**src/rtl/mips_pkg.sv**
```systemverilog
// Shared PC-stage types: FSM state encoding, next-PC select codes, reset vector.
package mips_pkg;

  typedef enum logic [1:0] {
    IDLE  = 2'd0,
    FETCH = 2'd1,
    WAIT  = 2'd2,
    HALT  = 2'd3
  } pc_state_t;

  typedef enum logic [1:0] {
    SEL_PC4 = 2'd0,
    SEL_BR  = 2'd1,
    SEL_J   = 2'd2,
    SEL_JR  = 2'd3
  } pc_sel_t;

  localparam logic [31:0] PC_RESET_VEC = 32'h0000_0000;

endpackage

```
**src/rtl/pc_target_mux.sv**
```systemverilog
// Next-PC target computation and priority select: jr > jump > taken branch > PC+4.
// The selected target is returned word-aligned; misalign_raw flags dropped low bits.
module pc_target_mux
  import mips_pkg::*;
#(
  parameter int unsigned WIDTH = 32
) (
  input  logic [WIDTH-1:0] pc,
  input  logic [WIDTH-1:0] br_off,
  input  logic [25:0]      j_index,
  input  logic [WIDTH-1:0] rs_val,
  input  logic             branch,
  input  logic             zero,
  input  logic             jump,
  input  logic             jr,
  output logic [WIDTH-1:0] pc_plus4,
  output logic [WIDTH-1:0] next_pc,
  output pc_sel_t          sel,
  output logic             misalign_raw
);

  logic [WIDTH-1:0] target;

  always_comb begin
    pc_plus4 = pc + WIDTH'(4);
    sel      = SEL_PC4;
    target   = pc_plus4;
    if (jr) begin
      sel    = SEL_JR;
      target = rs_val;
    end else if (jump) begin
      sel    = SEL_J;
      target = {pc_plus4[WIDTH-1:28], j_index, 2'b00};
    end else if (branch && zero) begin
      sel    = SEL_BR;
      target = pc_plus4 + br_off;
    end
    misalign_raw = |target[1:0];
    next_pc      = {target[WIDTH-1:2], 2'b00};
  end

endmodule

```
**src/rtl/pc_update_unit.sv**
```systemverilog
// PC register, fetch FSM and instruction-memory valid/ready request.
// Optional PC_PERF_CNT_EN adds taken_cnt / stall_cnt performance counters.
//
// state | meaning
// IDLE  | single cycle after reset, no fetch request
// FETCH | request pc; advance on ready & advance
// WAIT  | memory stalled, request held stable
// HALT  | pc reached halt address, frozen until rst
module pc_update_unit
  import mips_pkg::*;
#(
  parameter int unsigned      WIDTH            = 32,
  parameter logic [WIDTH-1:0] RESET_VEC        = WIDTH'(PC_RESET_VEC),
  parameter logic [WIDTH-1:0] HALT_ADDR_EN_VAL = WIDTH'(32'hFFFF_FFFC)
) (
  input  logic             clk,
  input  logic             rst,
  input  logic [WIDTH-1:0] br_off,
  input  logic [25:0]      j_index,
  input  logic [WIDTH-1:0] rs_val,
  input  logic             branch,
  input  logic             zero,
  input  logic             jump,
  input  logic             jr,
  input  logic             advance,
  output logic             imem_valid,
  output logic [WIDTH-1:0] imem_addr,
  input  logic             imem_ready,
  output logic [WIDTH-1:0] pc,
  output logic [WIDTH-1:0] pc_plus4,
  output logic             misalign,
`ifdef PC_PERF_CNT_EN
  output logic [31:0]      taken_cnt,
  output logic [31:0]      stall_cnt,
`endif
  output logic             halted
);

  localparam logic [1:0] S_IDLE  = IDLE;
  localparam logic [1:0] S_FETCH = FETCH;
  localparam logic [1:0] S_WAIT  = WAIT;
  localparam logic [1:0] S_HALT  = HALT;

  logic [1:0]       state_q, state_d;
  logic [WIDTH-1:0] pc_q;
  logic [WIDTH-1:0] next_pc;
  logic             misalign_q;
  logic             misalign_raw;
  pc_sel_t          sel;
  logic             active;
  logic             at_halt;
  logic             accept;

  pc_target_mux #(.WIDTH(WIDTH)) u_mux (
    .pc           (pc_q),
    .br_off       (br_off),
    .j_index      (j_index),
    .rs_val       (rs_val),
    .branch       (branch),
    .zero         (zero),
    .jump         (jump),
    .jr           (jr),
    .pc_plus4     (pc_plus4),
    .next_pc      (next_pc),
    .sel          (sel),
    .misalign_raw (misalign_raw)
  );

  assign active  = (state_q == S_FETCH) || (state_q == S_WAIT);
  assign at_halt = (pc_q == HALT_ADDR_EN_VAL);
  // The halt address itself is never retired; the FSM parks instead.
  assign accept  = active && !at_halt && imem_ready && advance;

  always_comb begin
    state_d = state_q;
    case (state_q)
      S_IDLE:  state_d = S_FETCH;
      S_FETCH: begin
        if (at_halt)          state_d = S_HALT;
        else if (!imem_ready) state_d = S_WAIT;
      end
      S_WAIT: begin
        if (at_halt)         state_d = S_HALT;
        else if (imem_ready) state_d = S_FETCH;
      end
      default: state_d = S_HALT;
    endcase
  end

  always_ff @(posedge clk) begin
    if (rst) begin
      state_q    <= S_IDLE;
      pc_q       <= RESET_VEC;
      misalign_q <= 1'b0;
    end else begin
      state_q <= state_d;
      if (accept) pc_q <= next_pc;
      if (accept && misalign_raw && (sel != SEL_PC4)) misalign_q <= 1'b1;
    end
  end

`ifdef PC_PERF_CNT_EN
  always_ff @(posedge clk) begin
    if (rst) begin
      taken_cnt <= '0;
      stall_cnt <= '0;
    end else begin
      if (accept && (sel != SEL_PC4)) taken_cnt <= taken_cnt + 32'd1;
      if (state_q == S_WAIT)          stall_cnt <= stall_cnt + 32'd1;
    end
  end
`endif

  assign imem_valid = active;
  assign imem_addr  = pc_q;
  assign pc         = pc_q;
  assign misalign   = misalign_q;
  assign halted     = (state_q == S_HALT);

endmodule
```
**config.mk**
```make
export PLATFORM = asap7
export DESIGN_NAME = pc_update_unit
export DESIGN_NICKNAME = d
export VERILOG_FILES = /design/src/rtl/mips_pkg.sv /design/src/rtl/pc_target_mux.sv /design/src/rtl/pc_update_unit.sv
export SDC_FILE = /design/constraint.sdc
export NUM_CORES = 1
export LEC_CHECK = 0
export BUFFER_PORTS_ARGS = -buffer_cell BUFx2_ASAP7_75t_R
export CAP_MARGIN = 10
export CORE_UTILIZATION = 55
export CORNER = TC
export DETAILED_ROUTE_END_ITERATION = 12
export GPL_TIMING_DRIVEN = 0
export PLACE_DENSITY = 0.84
export SYNTH_ARGS = -nofsm -noshare
export SYNTH_HDL_FRONTEND = slang
export SYNTH_SLANG_ARGS = --single-unit
export TNS_END_PERCENT = 1
```
**constraint.sdc**
```tcl
# times in ps, capacitances in fF
create_clock -name clk -period 620 [get_ports clk]
set_input_delay 31 -clock clk [delete_from_list [all_inputs] [get_ports clk]]
set_output_delay 31 -clock clk [all_outputs]
set_load 2 [all_outputs]
```
Word level (Yosys, flattened, before mapping):

Cells that the tools add are included.
W data, S select, Z words.

* flip-flop bits (word level): 33
* bits in latches: 0
* bits in writable memories: 0
* ROM bits: 0
* input bits: 98
* output and inout port bits: 99
* logic and storage cells: 34
* memories kept: 0

* $add $sub $neg: 2
* multiply operators: 0
* divide/modulo/power cells: 0
* magnitude comparators: 0
* equality and inequality tests: 6
* shift operators: 0
* multiplexer cells: 11
* bitwise logic cells: 0
* reduce and logical (&&, ||, !) cells: 12

Operators by type and width (count)
* $mux W32: 3
* $add A32 B3 Y32 const B: 1
* $add A32 B32 Y32: 1
* $eq A30 B30 Y1 const B: 1
* $mux W2: 6
* $logic_and A1 B1 Y1: 6
* $ne A3 B3 Y1 const B: 2
* $pmux W2 S3: 1
* $eq A2 B2 Y1 const B: 2
* $eq A2 B1 Y1 const B: 1
* $logic_not A2 Y1: 1
* $reduce_and A2 Y1: 1
* $reduce_bool A2 Y1: 1
* $reduce_or A2 Y1: 1
* $logic_not A1 Y1: 1
* $logic_or A1 B1 Y1: 1
* $mux W1: 1

Longest topological paths before layout:

Gate-level depths: netlist (run 1).

* word-level depth: 8
* depth in mapped cells: 15
* depth with buffers taken out: 14

Modules after synthesis:

A second synthesis (run 1) with hierarchy kept.

* cells, all modules: 889
* area, all modules: 98.736 sq um

By module, submodules not included
* pc_target_mux: times used 1, cells each 653, area an instance 71.384 sq um, seq. area each 0.000 sq um
* pc_update_unit: times used 1, cells each 236, area an instance 27.352 sq um, seq. area each 10.206 sq um

Worst setup path before layout (run 1):

OpenSTA, ideal clock, no wires.

* kind: register -> register
* start: register pc_q[2] (netlist: imem_addr[2])
* end: register pc_q[27] (netlist: imem_addr[27])
* setup time: 20.1 ps
* data arrival time: 544.5 ps
* required time: 599.9 ps
* path slack: 55.4 ps
* cell stages (with the launch flop): 16
* path buffers: 1
* period minus slack after synthesis: 564.6 ps
* path through: DFFHQNx1 -> BUFx6f -> XNOR2x2 -> FAx1 -> FAx1 -> AOI221x1 -> AO221x2 -> AO21x1 -> AO31x2 -> OA211x2 -> OA211x2 -> OA211x2 -> OR4x1 -> AOI21x1 -> OA31x2 -> OA211x2

* cells in the longest elaborated chain, start to end: 5
* elaborated cells on any way between the ends: 10
* classes of those cells: 2 x add/sub; 1 x eq/ne; 3 x mux; 4 x reduce/logical

Ends and longest elaborated chain
* from (decl): line pc_update_unit.sv:45 `logic [WIDTH-1:0] pc_q;`
* from (signal assigned): line pc_update_unit.sv:97 `if (accept) pc_q <= next_pc;`
* $add A32 B3 Y32 / $eq A30 B30 Y1 (equally long branches): line pc_target_mux.sv:25, pc_update_unit.sv:70
* $add A32 B32 Y32 / $logic_not A1 Y1 (equally long branches): line pc_target_mux.sv:36, pc_update_unit.sv:72
* $mux W32 / $logic_and A1 B1 Y1 (equally long branches): line pc_target_mux.sv:34, pc_update_unit.sv:72
* $mux W32 / $logic_and A1 B1 Y1 (equally long branches): line pc_target_mux.sv:31, pc_update_unit.sv:72
* $mux W32 / $logic_and A1 B1 Y1 (equally long branches): line pc_target_mux.sv:28, pc_update_unit.sv:72

Parallel ways exist; a longest one is shown, timed or not.
A chain may end at the register's enable or synchronous reset.

Worst setup path after layout (run 1):

Ends and elaborated chain as after synthesis.

==> results.sh, run 1 <==
export IMPL_die_x_um=14.9
export IMPL_rows=47
export IMPL_slew_headroom_pct=69.5
export IMPL_initial_core_util_pct=56.0
export IMPL_cpLargestDelayFamily="compound AO/OA/AOI/OAI gates"
export IMPL_synth_xor_area_share_pct=13.5
export IMPL_drt_initial_drc_count=243
export IMPL_drtAntennaViolNets=0
export IMPL_worstSetupPathType="reg2reg"
export IMPL_area_growth_synth_to_final_pct=18.9
export IMPL_portBuffers=182
export IMPL_final_cell_area_um2=108
export IMPL_slowest_delay_ps=59
export IMPL_ctsResizeCount=0
export IMPL_grt_max_degree=12
export IMPL_clkPwrFrac_pct=18.6
export IMPL_slowest_stage="DFFHQNx1"
export IMPL_drt_pass1_iter_count=5
export IMPL_fin_nets=1105
export IMPL_final_hold_viol_count=0
export IMPL_power_switching_uw=106
export IMPL_synth_area_leaders="DFFHQNx1 11%, XNOR2x2 9.7%, BUFx2 5.9%, AO21x1 5.8%, AND2x2 5.1%"
export IMPL_synth_comb_area_leader="compound AO/OA/AOI/OAI gates"
export IMPL_startpoint_type="register"
export IMPL_ys_flop_type="DFFHQNx1"
export IMPL_end_kind="register"
export IMPL_placed_area_um2=107
export IMPL_htreeDepth=2
export IMPL_yosysWarnings=1
export IMPL_cts_tree="built"
export IMPL_coreArea_um2=162
export IMPL_crit_top_cell="OA211x2"
export IMPL_synthCells=811
export IMPL_tns_ps=0
export IMPL_die_h_um=14.9
export IMPL_run_status="complete, no violations"
export IMPL_root_buffer="BUFx4"
export IMPL_seqPwrFrac_pct=25.6
export IMPL_critPathBufInv=1
export IMPL_yosys_area_share_adder_pct=4.49
export IMPL_place_hpwl_um=2090
export IMPL_postRouteWirelength_um=2580
export IMPL_postCtsSetupRepairBufs=0
export IMPL_required_ps=666
export IMPL_rsz0062_at_grt="false"
export IMPL_p_int_uw=178
export IMPL_ioPinCount=197
export IMPL_synth_top_area_share_pct=10.6
export IMPL_cts_clk_slew_worst_paths_ps=22
export IMPL_cp_cell_sequence="BUFx6f > XNOR2x2 > FAx1 > FAx1 > AOI221x1 > AO221x2 > AO21x1 > AO31x2 > OA211x2 > OA211x2 > OA211x2 > OR4x1 > AOI21x1 > OA31x2 > OA211x2"
export IMPL_max_cap_violations=0
export IMPL_synth_common_cells="74 x BUFx2, 69 x INVx1, 60 x AO21x1"
export IMPL_arrival_ps=637
export IMPL_num_vias=8646
export IMPL_hp_class="in2reg"
export IMPL_worstMarginPinSlew_ps=97.7
export IMPL_clockBufferDepth=2
export IMPL_drcViolationCount=0
export IMPL_grt_overflow_total=0
export IMPL_drive_gt1_share_pct=55.8
export IMPL_fin_crit_sh_pct=95.3
export IMPL_timing_final_crit_period_ps=591
export IMPL_synth_top_area_cell="DFFHQNx1"
export IMPL_p_sw_share_pct=37.4
export IMPL_synthArstFlopShare_pct=0
export IMPL_clk_latency_ps=57
export IMPL_viasPerCell=7.86
export IMPL_clock_sinks=33
export IMPL_netlist_area_um2=90.9
export IMPL_drv_slew=0
export IMPL_worst_slack_ps=29.1
export IMPL_grt_pass1_wl_um=3890
export IMPL_leakage_uw=0.103
export IMPL_place_gp_congestion=0.606
export IMPL_syn_avg_cell_area_um2=0.112
export IMPL_ctsHoldBuffers=0
export IMPL_track_usage_pct=13.6
export IMPL_numCtsBuffers=5
export IMPL_setup_viol=0
export IMPL_grt_pass1_vias=7704
export IMPL_fin_skew_ps=4.24
export IMPL_yosysMostFrequentCell="BUFx2"
export IMPL_combPwrFrac_pct=55.7
export IMPL_ir_drop_uv=1040
export IMPL_die_area_um2=221
export IMPL_routedWlPerCell_um=2.35
export IMPL_max_freq_mhz=1690
export IMPL_ys_types=48
export IMPL_preCtsSetupSlack_ps=34.6
export IMPL_power_density_nw_per_um2=2630
export IMPL_critPathMaxFanout=8
export IMPL_synth_compound_area_share_pct=32.2
export IMPL_synth_seq_cells=33
export IMPL_totalPowerFinal_uw=284
export IMPL_seq_area_frac_synth_pct=10.6
export IMPL_n_antenna_cell=0
export IMPL_synth_simple_area_share_pct=29.0
## layout make-up
type / instances / area (um^2)
Tie cell: 6 / 0.262
Inverter: 70 / 3.09
Clock buffer: 8 / 0.991
Buffer: 82 / 6.21
Sequential cell: 33 / 9.62
Fill cell: 935 / 54.3
Tap cell: 94 / 2.74
Timing Repair Buffer: 182 / 13.3
Multi-Input combinational cell: 625 / 72.0
## cell usage in the layout, fill, tap and decap left out, types with 25 or more instances in the layout
master,count
DFFHQNx1,33
AND2x2,53
BUFx2,257
OA21x2,41
NAND2x1,41
OR3x1,46
AO21x1,60
AND3x1,34
INVx1,69
MAJx2,28
OR2x2,28
OA211x2,36
XNOR2x2,55
NOR2x1,25
## metrics by stage
stage | instances | hold slack (ps) | util (%)
floorplan | 816 | 45.4 | -
global placement | 1092 | 66.4 | 66.0
detailed placement | 1092 | 65.9 | 66.0
CTS | 1100 | 4.58 | 66.6
global route | 1100 | 5.50 | 66.6
finish | 1100 | 5.28 | 66.6
## power groups by stage
stage               sequential, uW  combinational [uW]  clock (uW)
finish                        72.9                 158        52.9
global route                  73.2                 164        54.3
CTS                           72.8                 157        52.6
detailed placement            75.4                 157           0
global placement              75.4                 156           0
floorplan                     74.7                 121           0
## layer usage
layer  vias up  GRT usage (%)  routed length (um)
M7           -              0                   0
M6           0              0                   0
M5           0           4.66                 129
M4         133           3.33                 374
M3         753           27.5                1220
M2        4534           30.6                 854
M1        3226              -                   -
## registers in the layout, summed over array words and instances (netlist names)
register,flops
imem_addr,30
misalign,1
state_q,2
## worst paths after layout
check             cells past startpoint            end  slack [ps]         start
setup / recovery                     15  imem_addr[27]          29  imem_addr[2]
hold / removal                        3  imem_addr[18]           5    rs_val[18]
setup reg to reg                     15  imem_addr[27]          29  imem_addr[2]
hold reg to reg                       2       misalign          71      misalign
## worst reg2reg max path, stage delays in order, from the launching register on
cell      delay, ps
DFFHQNx1         59
BUFx6f           28
XNOR2x2          39
FAx1             35
FAx1             51
AOI221x1         30
AO221x2          49
AO21x1           28
AO31x2           27
OA211x2          34
OA211x2          40
OA211x2          45
OR4x1            47
AOI21x1          16
OA31x2           28
OA211x2          25
## cell families after synthesis
kind of cell / Yosys count
xor+xnor: 76
other cells: 1
compound gates: 238
fa+ha+maj: 30
flops: 33
buf+inv: 152
simple gates: 281
Power figures use the tool's default switching activity.
==> run 2, diff against run 1 <==
--- a/config.mk
+++ b/config.mk
@@ -5,9 +5,10 @@
 export SDC_FILE = /design/constraint.sdc
 export NUM_CORES = 1
 export LEC_CHECK = 0
+export ABC_AREA = 1
 export BUFFER_PORTS_ARGS = -buffer_cell BUFx2_ASAP7_75t_R
 export CAP_MARGIN = 10
-export CORE_UTILIZATION = 55
+export CORE_UTILIZATION = 56
 export CORNER = TC
 export DETAILED_ROUTE_END_ITERATION = 12
 export GPL_TIMING_DRIVEN = 0
==> results.sh, run 2 <==
export IMPL_required_ps=663
export IMPL_max_freq_mhz=1890
export IMPL_num_vias=8441
export IMPL_slowest_stage="DFFHQNx1"
export IMPL_power_switching_uw=116
export IMPL_slowest_delay_ps=80
export IMPL_fin_nets=1242
export IMPL_drtAntennaViolNets=0
export IMPL_grt_pass1_vias=7884
export IMPL_synth_top_area_share_pct=12.3
export IMPL_synth_common_cells="149 x INVx1, 135 x NAND2x1, 102 x NOR2x1"
export IMPL_cp_cell_sequence="NOR2x2 > NAND2x2 > NOR2x2 > NAND2x1 > NOR2x1 > NAND2x2 > NAND3x1 > NAND2x1 > NOR2x2 > AND2x2 > NAND2x1 > NAND2x1 > AOI21x1 > AOI21x1 > AOI21x1 > OAI21x1 > AOI21x1"
export IMPL_place_gp_congestion=0.627
export IMPL_preCtsSetupSlack_ps=99.4
export IMPL_p_sw_share_pct=42.8
export IMPL_hold_start="rst"
export IMPL_clock_sinks=33
export IMPL_drcViolationCount=0
export IMPL_startpoint_type="register"
export IMPL_numCtsBuffers=5
export IMPL_portBuffers=189
export IMPL_p_int_uw=155
export IMPL_die_h_um=15.1
export IMPL_grt_pass1_wl_um=3770
export IMPL_leakage_uw=0.102
export IMPL_drv_slew=0
export IMPL_ctsHoldBuffers=1
export IMPL_drt_initial_drc_count=89
export IMPL_cts_tree="built"
export IMPL_critPathMaxFanout=8
export IMPL_worst_slack_ps=92.2
export IMPL_postRouteWirelength_um=2490
export IMPL_grt_overflow_total=0
export IMPL_ir_drop_uv=1230
export IMPL_mostFrequentLayoutCells="248 x BUFx2, 149 x INVx1, 135 x NAND2x1, 102 x NOR2x1, 100 x AOI21x1"
export IMPL_fin_skew_ps=3.39
export IMPL_clkPwrFrac_pct=14.8
export IMPL_power_density_nw_per_um2=2380
export IMPL_worstSetupStartpoint="imem_addr[2]"
export IMPL_track_usage_pct=13.0
export IMPL_seqPwrFrac_pct=27.0
export IMPL_worst_hold_slack_ps=5.70
export IMPL_netlist_area_um2=96.0
export IMPL_tns_ps=0
export IMPL_synthCells=939
export IMPL_clk_latency_ps=55
export IMPL_yosysWarnings=1
export IMPL_seq_area_frac_synth_pct=10.0
export IMPL_place_hpwl_um=2210
export IMPL_multiInputGateArea_um2=74.1
export IMPL_synth_area_leaders="NAND2x1 12%, AOI21x1 12%, DFFHQNx1 10%, OAI21x1 9.8%, NOR2x1 9.3%"
export IMPL_postCtsSetupRepairBufs=0
export IMPL_htreeDepth=2
export IMPL_hp_class="in2reg"
export IMPL_ys_types=36
export IMPL_end_kind="register"
export IMPL_viasPerCell=6.82
export IMPL_synth_top_area_cell="NAND2x1"
export IMPL_register_area_um2=9.62
export IMPL_rsz0062_at_grt="false"
export IMPL_fin_util_pct=67.4
export IMPL_worstSetupPathType="reg2reg"
export IMPL_max_cap_violations=0
export IMPL_ys_flop_type="DFFHQNx1"
export IMPL_ctsResizeCount=0
export IMPL_ioPinCount=197
export IMPL_largest_reg_flops=30
export IMPL_wl_m4_um=328
export IMPL_die_x_um=15.1
export IMPL_routedWlPerCell_um=2.01
export IMPL_rows=48
export IMPL_nFillCells=976
export IMPL_cts_clk_slew_worst_paths_ps=20
export IMPL_combPwrFrac_pct=58.2
export IMPL_final_hold_viol_count=0
export IMPL_synthArstFlopShare_pct=0
export IMPL_fin_crit_sh_pct=85.1
export IMPL_grt_max_degree=11
export IMPL_worstMarginPinSlew_ps=70.1
export IMPL_die_area_um2=228
export IMPL_n_antenna_cell=0
export IMPL_final_common_cell="BUFx2"
export IMPL_drt_pass1_iter_count=4
export IMPL_yosysMostFrequentCell="INVx1"
export IMPL_root_buffer="BUFx4"
export IMPL_syn_avg_cell_area_um2=0.102
export IMPL_drive_gt1_share_pct=38.1
export IMPL_timing_final_crit_period_ps=528
export IMPL_arrival_ps=571
export IMPL_clockBufferDepth=2
export IMPL_setup_viol=0
export IMPL_initial_core_util_pct=56.9
export IMPL_synth_seq_cells=33
export IMPL_r2r_start="imem_addr[2]"
export IMPL_slew_headroom_pct=78.1
export IMPL_wl_m2_um=823
export IMPL_run_status="complete, no violations"
export IMPL_dr_wl_m3_um=1240
export IMPL_coreArea_um2=169
export IMPL_area_growth_synth_to_final_pct=18.4
run 2: cells by family after synthesis:
group                      after synthesis  share of synthesized area (%)
AOI/OAI and AO/OA                      293                           33.7
DFF                                     33                           10.0
buffers and inverters                  223                           12.7
and+or+nand+nor                        331                           33.9
xor gates and xnor gates                52                           8.72
other                                    1                         0.0456
adders and majority gates                6                          0.972
run 2: layout make-up:
cell class	instances	share of cell area [%]
Multi-Input combinational cell	682	65.2
Timing Repair Buffer	191	12.3
Sequential cell	33	8.47
Inverter	158	6.20
Buffer	65	4.54
Tap cell	96	2.46
Clock buffer	7	0.616
Tie cell	6	0.231
run 2: layer usage:
layer	global-route usage, %	up-vias	part of all wire, %
M2	26.8	4400	33
M1	-	3341	-
M4	4.73	107	13
M3	28.0	593	50
M7	0	-	0
M6	0	0	0
M5	2.97	0	3.8
run 2: power groups by stage:
stage	combinational (uW)	sequential, uW	clock, uW
2_1_floorplan	120	75.0	0
3_3_place_gp	155	75.7	0
3_5_place_dp	157	75.7	0
4_1_cts	157	73.3	39.7
5_1_grt	164	73.4	41.9
6_report	157	73.2	40.1
run 2: path summary, 6_finish.rpt:
path	end	cells after the start	slack (ps)
min reg2reg	misalign	2	68
max reg2reg	imem_addr[26]	17	92
min	imem_addr[2]	3	6
max	imem_addr[26]	17	92
run 2: critical path, delay by kind of cell (launching register included):
family,cells,cell delay (ps)
compound gates,5,76
simple gates,12,351
flops,1,80
run 2: per-stage QoR:
stage / area [um^2] / total power (uW) / std cells
after global placement: 113 / 231 / 1229
after detailed placement: 113 / 232 / 1229
after floorplan: 96.2 / 195 / 944
final: 114 / 271 / 1238
after CTS: 114 / 270 / 1237
after global routing: 114 / 279 / 1238
